==> src/rtl/bin_to_bcd_display_if.sv <==
// bin_to_bcd_display_if
//   Groups the conversion request and result signals of bin_to_bcd_display.
//   master : drives Load/Value, observes the result (the upstream controller).
//   slave  : the converter itself.
//   Load     - conversion request
//   Value    - unsigned binary operand, BIN_WIDTH bits
//   Data     - packed BCD result, DIGITS nibbles, digit 0 in [3:0]
//   Busy     - conversion in progress
//   Done     - one-cycle pulse when Data has just been updated
//   Overflow - last accepted Value exceeded the displayable range
interface bin_to_bcd_display_if #(
  parameter int BIN_WIDTH = 14,
  parameter int DIGITS    = 4
);
  logic                  Load;
  logic [BIN_WIDTH-1:0]  Value;
  logic [4*DIGITS-1:0]   Data;
  logic                  Busy;
  logic                  Done;
  logic                  Overflow;

  modport master (
    output Load, Value,
    input  Data, Busy, Done, Overflow
  );

  modport slave (
    input  Load, Value,
    output Data, Busy, Done, Overflow
  );
endinterface

==> src/rtl/bin_to_bcd_display.sv <==
// bin_to_bcd_display
//   Iterative double-dabble (shift-add-3) binary to packed BCD converter that
//   feeds the seven-segment display driver. Values above 10^DIGITS-1 are
//   clamped to all nines and flagged with Overflow. The result register only
//   changes on the completion edge or on reset, so the display never sees an
//   intermediate value.
// Ports:
//   Clock  - system clock, rising edge
//   nReset - synchronous active-low reset
//   bus    - bin_to_bcd_display_if slave modport (Load, Value, Data, Busy,
//            Done, Overflow)
module bin_to_bcd_display #(
  parameter int BIN_WIDTH = 14,
  parameter int DIGITS    = 4
) (
  input logic                 Clock,
  input logic                 nReset,
  bin_to_bcd_display_if.slave bus
);

  function automatic logic [63:0] pow10(input int n);
    logic [63:0] r;
    r = 64'd1;
    for (int i = 0; i < n; i++) r = r * 64'd10;
    return r;
  endfunction

  localparam logic [63:0]          LIMIT     = pow10(DIGITS) - 64'd1;
  // Only used when the input exceeds LIMIT, which implies LIMIT fits in BIN_WIDTH.
  localparam logic [BIN_WIDTH-1:0] LIMIT_BIN = BIN_WIDTH'(LIMIT);
  localparam int                   CNT_W     = $clog2(BIN_WIDTH + 1);
  localparam logic [CNT_W-1:0]     LAST      = CNT_W'(BIN_WIDTH - 1);

  typedef enum logic [0:0] {IDLE, CONVERT} state_t;

  state_t                state;
  logic [BIN_WIDTH-1:0]  shreg;
  logic [4*DIGITS-1:0]   acc;
  logic [4*DIGITS-1:0]   corrected;
  logic [4*DIGITS-1:0]   acc_next;
  logic [CNT_W-1:0]      count;
  logic [4*DIGITS-1:0]   data_q;
  logic                  busy_q;
  logic                  done_q;
  logic                  ovf_q;
  logic                  over;

  assign over = 64'(bus.Value) > LIMIT;

  // One double-dabble step: every nibble >= 5 is bumped by 3 from its
  // pre-correction value, then the operand MSB shifts into the accumulator.
  always_comb begin
    corrected = acc;
    for (int i = 0; i < DIGITS; i++) begin
      if (acc[4*i +: 4] >= 4'd5) corrected[4*i +: 4] = acc[4*i +: 4] + 4'd3;
    end
    acc_next = {corrected[4*DIGITS-2:0], shreg[BIN_WIDTH-1]};
  end

  // Control FSM with registered outputs; Busy mirrors state == CONVERT.
  always_ff @(posedge Clock) begin
    if (!nReset) begin
      state  <= IDLE;
      shreg  <= '0;
      acc    <= '0;
      count  <= '0;
      data_q <= '0;
      busy_q <= 1'b0;
      done_q <= 1'b0;
      ovf_q  <= 1'b0;
    end else begin
      done_q <= 1'b0;
      case (state)
        IDLE: begin
          if (bus.Load) begin
            shreg  <= over ? LIMIT_BIN : bus.Value;
            acc    <= '0;
            ovf_q  <= over;
            count  <= '0;
            busy_q <= 1'b1;
            state  <= CONVERT;
          end
        end
        CONVERT: begin
          acc   <= acc_next;
          shreg <= {shreg[BIN_WIDTH-2:0], 1'b0};
          count <= count + 1'b1;
          if (count == LAST) begin
            data_q <= acc_next;
            done_q <= 1'b1;
            busy_q <= 1'b0;
            state  <= IDLE;
          end
        end
        default: state <= IDLE;
      endcase
    end
  end

  assign bus.Data     = data_q;
  assign bus.Busy     = busy_q;
  assign bus.Done     = done_q;
  assign bus.Overflow = ovf_q;

endmodule
==> src/flat_wrapper.sv <==
// flat-port wrapper written by rule: the top's interface ports become plain ports
module bin_to_bcd_display_flat 
#(
  parameter int BIN_WIDTH = 14,
  parameter int DIGITS    = 4
)
  (Clock, nReset, bus_Load, bus_Value, bus_Data, bus_Busy, bus_Done, bus_Overflow);
  bin_to_bcd_display_if #(.BIN_WIDTH(BIN_WIDTH), .DIGITS(DIGITS)) bus_i ();
  input logic Clock;
  input logic nReset;
  input wire logic [$bits(bus_i.Load)-1:0] bus_Load;
  input wire logic [$bits(bus_i.Value)-1:0] bus_Value;
  output wire logic [$bits(bus_i.Data)-1:0] bus_Data;
  output wire logic [$bits(bus_i.Busy)-1:0] bus_Busy;
  output wire logic [$bits(bus_i.Done)-1:0] bus_Done;
  output wire logic [$bits(bus_i.Overflow)-1:0] bus_Overflow;
  assign bus_i.Load = bus_Load;
  assign bus_i.Value = bus_Value;
  assign bus_Data = bus_i.Data;
  assign bus_Busy = bus_i.Busy;
  assign bus_Done = bus_i.Done;
  assign bus_Overflow = bus_i.Overflow;
  bin_to_bcd_display #(.BIN_WIDTH(BIN_WIDTH), .DIGITS(DIGITS)) u_core (.Clock(Clock), .nReset(nReset), .bus(bus_i));
endmodule
==> config.mk <==
export PLATFORM = ihp-sg13g2
export DESIGN_NAME = bin_to_bcd_display_flat
export DESIGN_NICKNAME = d
export VERILOG_FILES = /design/src/rtl/bin_to_bcd_display_if.sv /design/src/rtl/bin_to_bcd_display.sv /design/src/flat_wrapper.sv
export SDC_FILE = /design/constraint.sdc
export NUM_CORES = 1
export LEC_CHECK = 0
export ABC_AREA = 1
export BUFFER_PORTS_ARGS = -buffer_cell sg13g2_buf_2
export CAP_MARGIN = 10
export CELL_PAD_IN_SITES_DETAIL_PLACEMENT = 1
export CELL_PAD_IN_SITES_GLOBAL_PLACEMENT = 1
export CORE_MARGIN = 17
export CORE_UTILIZATION = 41
export CTS_BUF_LIST = sg13g2_buf_16
export CTS_CLUSTER_SIZE = 7
export DETAILED_ROUTE_END_ITERATION = 6
export GPL_TIMING_DRIVEN = 0
export PLACE_DENSITY = 0.79
export SYNTH_ARGS = -nofsm -noshare
export SYNTH_HDL_FRONTEND = slang
export SYNTH_SLANG_ARGS = --single-unit
==> constraint.sdc <==
create_clock -name Clock -period 1.1 [get_ports Clock]
set_clock_uncertainty 0.2 [all_clocks]
set_input_delay 0 -clock Clock [delete_from_list [all_inputs] [get_ports Clock]]
set_output_delay 0 -clock Clock [all_outputs]
set_load 0.005 [all_outputs]
---- Yosys cells after proc, flatten, opt, wreduce, memory -nomap -nowiden ----
Cells that the tools add are included.
word-level totals
  flip-flop bits (word level) ............. 54
  word-level logic and storage cells ...... 44
cells by class
  add/subtract/negate cells ............... 5
  order comparisons ....................... 5
  equal/unequal tests ..................... 3
  multiplexer cells ....................... 18
  bitwise operators ....................... 1
  reduce and logical (&&, ||, !) cells .... 4
operator list
  kind                  number
  $pmux 16 s2           1
  $mux 14               2
  $pmux 14 s2           1
  $ge 4x3->1 const B    4
  $mux 16               1
  $mux 4                4
  $gt 14x14->1 const B  1
  $add 4x2->4 const B   3
  $pmux 4 s2            1
  $reduce_and 2->1      4
  $mux 1                5
  $add 4x1->4 const B   1
  $eq 4x4->1 const B    1
  $ne 2x2->1 const B    2
  $pmux 1 s2            2
  $add 3x2->3 const B   1
  $mux 3                1
  $not 1->1             1

---- Logic depth before layout (Yosys ltp) ----
Gate-level depths: netlist of run 1.
  depth after elaboration ................. 4
  mapped depth ............................ 9
  gate-level depth less buffers ........... 9

---- Worst setup path after synthesis of run 1 ----
OpenSTA, ideal clock, no wires.
  path kind ............................... reg-to-reg
  from .................................... reg u_core.count[0]
  to ...................................... reg u_core.data_q[4] (netlist: u_core.bus.Data[4])
  arrival ................................. 0.794 ns
  setup slack ............................. -0.025 ns
  stages on the path, launching flop included .. 8
  path buffers ............................ 1
  cell sequence ........................... dfrbpq_1 -> inv_4 -> nor3_2 -> nand3_1 -> nor2_2 -> buf_8 -> nand2_1 -> o21ai_1
on the way
  longest elaborated chain between the ends .. 2
ends and longest elaborated chain
  item                               RTL line                  RTL
  start, declared                    bin_to_bcd_display.sv:41  logic [CNT_W-1:0] count;
  start signal, assigned             bin_to_bcd_display.sv:87  count <= count + 1'b1;
  $eq 4x4->1                         bin_to_bcd_display.sv:88  if (count == LAST) begin
  $reduce_and 2->1 (no source line)  -
  end signal, assigned               bin_to_bcd_display.sv:89  data_q <= acc_next;
  end, declared                      bin_to_bcd_display.sv:42  logic [4*DIGITS-1:0] data_q;
Every way passes these cells.
A chain may end at the register's enable or synchronous reset.

---- Final worst setup path of run 1 ----
  from .................................... reg u_core.count[3]
  to ...................................... reg u_core.data_q[3] (netlist: u_core.bus.Data[3])
Same word-level chain as after synthesis.

==> results of run 1 <==
## power by group
part           switching (mW)  internal (mW)
combinational           0.227          0.256
clock                   0.645           1.21
sequential             0.0239           2.71
total                   0.896           4.18
## critical path, stage by stage, from the launching register on
cell and delay, ps:
dfrbpq_2 200, inv_4 30, nor3_2 90, nand3_1 160, nor2_2 120, buf_8 110, buf_16 70, buf_16 70
nand2_2 50, o21ai_1 50
## routing by layer
| metal | GRT usage | vias up | share of wire |
|---|---|---|---|
| Metal3 | 0.116 | 133 | 0.36 |
| Metal1 | - | 1359 | - |
| Metal4 | 0 | 0 | 0.079 |
| Metal2 | 0.242 | 1420 | 0.56 |
| Metal5 | 0 | - | 0 |
## cells by family after synthesis
group / Yosys count / synth area share
xor+xnor: 7 / 0.0212
compound gates: 73 / 0.147
buf+inv: 50 / 0.0733
simple gates: 126 / 0.206
other cells: 1 / 0.00151
flops: 54 / 0.551
## cells in the final DEF, fill, tap and decap left out
cell / n
buf_1: 36
buf_16: 23
buf_2: 44
buf_4: 2
buf_8: 12
a221oi_1: 3
nor2_1: 21
nand2b_1: 5
a22oi_1: 16
nand2_2: 46
xnor2_1: 7
and2_1: 2
dlygate4sd3_1: 17
nand2b_2: 1
dfrbpq_1: 47
nor2b_1: 2
dfrbpq_2: 7
nor2b_2: 1
nor3_2: 2
nand2_1: 30
tiehi: 54
a21oi_1: 17
inv_1: 31
nor2_2: 6
nand3_1: 10
inv_4: 4
inv_2: 8
o21ai_1: 19
a21oi_2: 18
## flip-flops by register name (all words and copies together) (netlist names)
signal / flops
u_core.acc: 16
u_core.state: 1
u_core.bus.Busy: 1
u_core.count: 4
u_core.bus.Done: 1
u_core.bus.Data: 16
u_core.shreg: 14
u_core.bus.Overflow: 1
## repair_timing
action	CTS	global route
resized for setup	77	82
pin swaps	6	35
hold buffers	16	1
setup endpoints to repair	50	53
setup buffers	25	31
hold endpoints to repair	22	5
## final timing paths
kind	from	to	cells after the start
worst min-delay path	bus_Load	u_core.bus.Busy$_SDFFE_PN0P_	4
worst max register to register	u_core.count[3]$_SDFFE_PN0P_	u_core.bus.Data[3]$_SDFFE_PN0P_	9
worst min register to register	u_core.bus.Data[2]$_SDFFE_PN0P_	u_core.bus.Data[2]$_SDFFE_PN0P_	2
worst max-delay path	u_core.count[3]$_SDFFE_PN0P_	u_core.bus.Data[3]$_SDFFE_PN0P_	9
## stage by stage
stage	cells	utilization	instance area, µm²
after global routing	491	0.676	7690
final	491	0.676	7690
after CTS	469	0.621	7070
after floorplan	364	-	5210
after detailed placement	414	0.496	5640
after global placement	399	0.486	5530
## layout make-up
class / count / area, µm² / share of cell area
Buffer: 11 / 283 / 0.0368
Sequential cell: 54 / 2660 / 0.346
Multi-Input combinational cell: 206 / 2080 / 0.270
Clock buffer: 9 / 408 / 0.0531
Inverter: 36 / 232 / 0.0302
Tie cell: 54 / 392 / 0.0510
Timing Repair Buffer: 114 / 1600 / 0.208
Clock inverter: 7 / 38.1 / 0.00496
==> flow_summary.toml, run 1 <==
[clock_network]
cts-root-buf = "buf_16"
clkLatencyLatePin_ps = 160
numCtsBuffers = 9
cts_sinks = 54
cts_tree = "done"
htree_levels = 3
clock_tree.buffer_depth = 2
worst_setup_hold_path_clk_slew_ps = 30

[timing]
grt_setup_unrepaired = "yes"
worstMarginPinSlew_ps = 277
hold-worst-slack_ps = -16.8
setup_viol = 52
slew_violations = 0
fin_crit_ps = 1310
tns_ps = -4900
drv_fanout = 0
clock.fmax_ghz = 0.763
fin_crit_sh = 1.19
slew_headroom = 0.889
worst_slack_ps = -211
hold_viol = 1

[worst_setup_path]
crit_type = "flip-flop to flip-flop"
cp_max_fo = 8
endpoint_kind = "flip-flop"
worst_ep_required_time_ps = 930
cp.arrival_ps = 1140
critPathLaunchType = "flip-flop"
ff2ff_setup_slack_ps = -210

[yosys]
synth_area_per_cell_um2 = 15.4
syn_inst = 311
ys_ff_latch = 54
yosysTopAreaCell = "dfrbpq_1"
synth_top_cell_area_share = 0.551
ys_dominant_reg_cell = "dfrbpq_1"
synth_area_leaders = "dfrbpq_1, nand2_1, a21oi_1"
yosys_warnings = 1
synth.most_common_cell = "nand2_1"
synth.cell_area_um2 = 4800
ys_types = 24
synth_common_cells = "nand2_1, dfrbpq_1, a21oi_1"
yosysSeqAreaShare = 0.551

[floorplan]
die_w_um = 142
core_um2 = 11400
num_rows = 28
taps = 0
io_pins = 36
die_h_um = 142
start_util = 0.422
floorplan.die_area_um2 = 20200

[place]
place.gp.congestion = 0.500
io_buffers = 35
pre_cts_slack_ps = -492
dp_hpwl_um = 7270

[power_and_ir_drop]
ir_drop_mv = 11.7
power_leakage_nw = 242
power.total_mw = 5.08
p_per_area_nw_per_um2 = 660

[route]
route.metal3.wl_um = 5600
routed_wl_um = 15600
postRouteAntennaNets = 0
wl_metal4_um = 1230
via_count = 2912
routedWlPerCell_um = 31.7
dr.pass1.iters = 4
wl_metal2_um = 8720
drcViolationCount = 0
vias_per_cell = 5.93
drt_iter0_markers = 262

[run_status]
status = "finished, violations left"
violations = "hold timing, setup timing"

[layout]
fin_nets = 503
syn2layout_area_growth_pct = 60.1
drive_gt1_frac = 0.354
fill_cells = 724
antenna_cells = 0

[grt]
grt-ovfl-total = 0
antenna_found_initial = 0
grt_start_max_net_pins = 9
grt_util_all_layers = 0.0859
grt_pass1_vias = 2748
grt_first_pass_wirelength_um = 19200

[run]
max_cap_viol_count = 0

[worst_hold_path]
hold_class = "input port to flip-flop"
(Power assumes the default switching activity.)
==> run 2, diff against run 1 <==
SKIP_LAST_GASP = 1   (was not set)
==> run 2 against run 1 <==
Wire length fell by 0.61%. Setup slack improved by 63 ps. Global-route usage fell by 0.27 points. Design area rose by 2.5%. Die area did not move. Via count fell by 0.55%. Highest routed layer unchanged. Sequential share of layout area fell by 0.91 points. The flow still finishes with violations (hold timing, setup timing).
==> flow_summary.toml, run 2 (synthesized netlist as in run 1, its figures left out) <==
[layout]
fin_cells = 497
antenna_cells = 0
mostFrequentLayoutCells = "tiehi, dfrbpq_1, buf_2, nand2_2"
final_common_cell = "tiehi"
fin_nets = 509
drive_gt1_frac = 0.348
fill_cells = 717
syn2layout_area_growth_pct = 64.2

[worst_setup_path]
endpoint_kind = "flip-flop"
worst_ep_required_time_ps = 940
critPathLaunchType = "flip-flop"
r2r_start = "u_core.count[3]$_SDFFE_PN0P_"
ff2ff_setup_slack_ps = -150
cp_max_fo = 8
crit_type = "flip-flop to flip-flop"
r2r-end = "u_core.bus.Data[13]$_SDFFE_PN0P_"
ff2ff_path_depth = 9
cp.arrival_ps = 1090

[place]
place.gp.congestion = 0.500
pre_cts_slack_ps = -492
dp_hpwl_um = 7270
io_buffers = 35
dp.cells = 414

[timing]
fin_crit_sh = 1.13
clock.fmax_ghz = 0.801
drv_fanout = 0
worst_slack_ps = -148
hold-worst-slack_ps = -153
fin_crit_ps = 1250
worstMarginPinSlew_ps = 260
hold_viol = 4
setup_viol = 53
slew_headroom = 0.896
slew_violations = 0
grt_setup_unrepaired = "yes"

[power_and_ir_drop]
p_per_area_nw_per_um2 = 650
power_leakage_nw = 238
power.clock.fraction = 0.361
p_int_mw = 4.22
swShare = 0.176
ir_drop_mv = 12.2
p_switching_uw = 901
comb_power_share = 0.105
power_frac_seq = 0.534

[grt]
grt_pass1_vias = 2697
grt_busiest_layer = "Metal2"
grt-ovfl-total = 0
use_metal2 = 0.232
grt_util_all_layers = 0.0832
grt_start_max_net_pins = 9
gr-usage-metal4 = 0.00369
antenna_found_initial = 0
grt_first_pass_wirelength_um = 18600
metal3_usage = 0.112

[floorplan]
die_w_um = 142
core_um2 = 11400
num_rows = 28
taps = 0
io_pins = 36
floorplan.die_area_um2 = 20200
die_h_um = 142
start_util = 0.422

[clock_network]
cts-root-buf = "buf_16"
worst_setup_hold_path_clk_slew_ps = 30
cts_tree = "done"
postCtsHoldBufs = 16
clkLatencyLatePin_ps = 160
cts_sinks = 54
numCtsBuffers = 9
clock_tree.buffer_depth = 2
htree_levels = 3

[route]
drt_iter0_markers = 209
routed_wl_um = 15500
via_count = 2896
drcViolationCount = 0
dr.pass1.iters = 4
postRouteAntennaNets = 0
vias_per_cell = 5.83
routedWlPerCell_um = 31.1

[worst_hold_path]
worstHoldEndpoint = "u_core.count[1]$_SDFFE_PN0P_"
hold_class = "input port to flip-flop"
hold_path_startpoint = "nReset"
min_delay_path_depth = 3

[run_status]
violations = "hold timing, setup timing"
status = "finished, violations left"

[run]
max_cap_viol_count = 0
[run 2: cell count changes in the layout (fill, tap and decap cells not counted), moves of 3 or more]
cell	before	now
a21oi_1	17	21
a21oi_2	18	14
buf_16	23	26
buf_8	12	18
nand2_1	30	34
nand2_2	46	42
[run 2: repair_timing]
| action | in CTS | in global routing |
|---|---|---|
| pin swaps | 6 | 37 |
| resized for setup | 71 | 93 |
| endpoints found under the setup margin | 50 | 53 |
| endpoints found under the hold margin | 24 | 4 |
| setup buffers | 25 | 32 |
[run 2: stage by stage]
step / instance area [µm²] / util / hold slack (ps) / TNS (ps) / power, mW
global placement: 5530 / 0.486 / -4.69 / -3510 / 2.94
CTS: 7000 / 0.615 / -184 / -702 / 4.91
detailed placement: 5640 / 0.496 / 0.358 / -12870 / 2.96
floorplan: 5210 / - / -113 / 0 / 2.87
finish: 7890 / 0.693 / -153 / -4370 / 5.12
global route: 7890 / 0.693 / -157 / -7410 / 5.26
[run 2: power by group through the flow]
stage               registers (mW)  logic, mW  clock network (mW)
floorplan                     2.75      0.129                   0
global placement              2.75      0.194                   0
detailed placement            2.75      0.213                   0
CTS                           2.73      0.343                1.83
global route                  2.74      0.569                1.96
finish                        2.74      0.538                1.85
[run 2: area by class of cell]
class                   count  area (µm²)  share of cell area
plain buffers              13         352              0.0446
clock buffers               9         408              0.0518
clock inverters             7        38.1             0.00483
inverters                  36         230              0.0292
multi-input cells         206        2040               0.259
flip-flops and latches     54        2650               0.337
tie cells                  54         392              0.0497
repair buffers            118        1770               0.224
[run 2: worst max-delay path, cell delays in order, from the launching register on]
cell	delay (ps)
dfrbpq_2	200
inv_4	30
nor3_2	80
nand3_1	140
buf_2	120
nand2_2	60
buf_8	100
buf_16	70
buf_16	70
o21ai_1	60
[run 2: routing by layer]
metal   wire, µm  vias up
Metal5         0        -
Metal3      5690      130
Metal1         -     1372
Metal2      8240     1394
Metal4      1530        0
[run 2: worst max path at each step]
stage / start / end / slack (ps) / cells past startpoint
3_5_place_dp: u_core.count[3]$_SDFFE_PN0P_ / u_core.bus.Data[4]$_SDFFE_PN0P_ / -490 / 8
6_report: u_core.count[3]$_SDFFE_PN0P_ / u_core.bus.Data[13]$_SDFFE_PN0P_ / -150 / 9
5_1_grt: u_core.count[1]$_SDFFE_PN0P_ / u_core.bus.Data[13]$_SDFFE_PN0P_ / -240 / 8
2_1_floorplan: u_core.count[3]$_SDFFE_PN0P_ / u_core.bus.Data[4]$_SDFFE_PN0P_ / 0.3 / 7
4_1_cts: u_core.count[3]$_SDFFE_PN0P_ / u_core.bus.Data[13]$_SDFFE_PN0P_ / -70 / 9
3_3_place_gp: u_core.count[3]$_SDFFE_PN0P_ / u_core.bus.Data[0]$_SDFFE_PN0P_ / -190 / 7
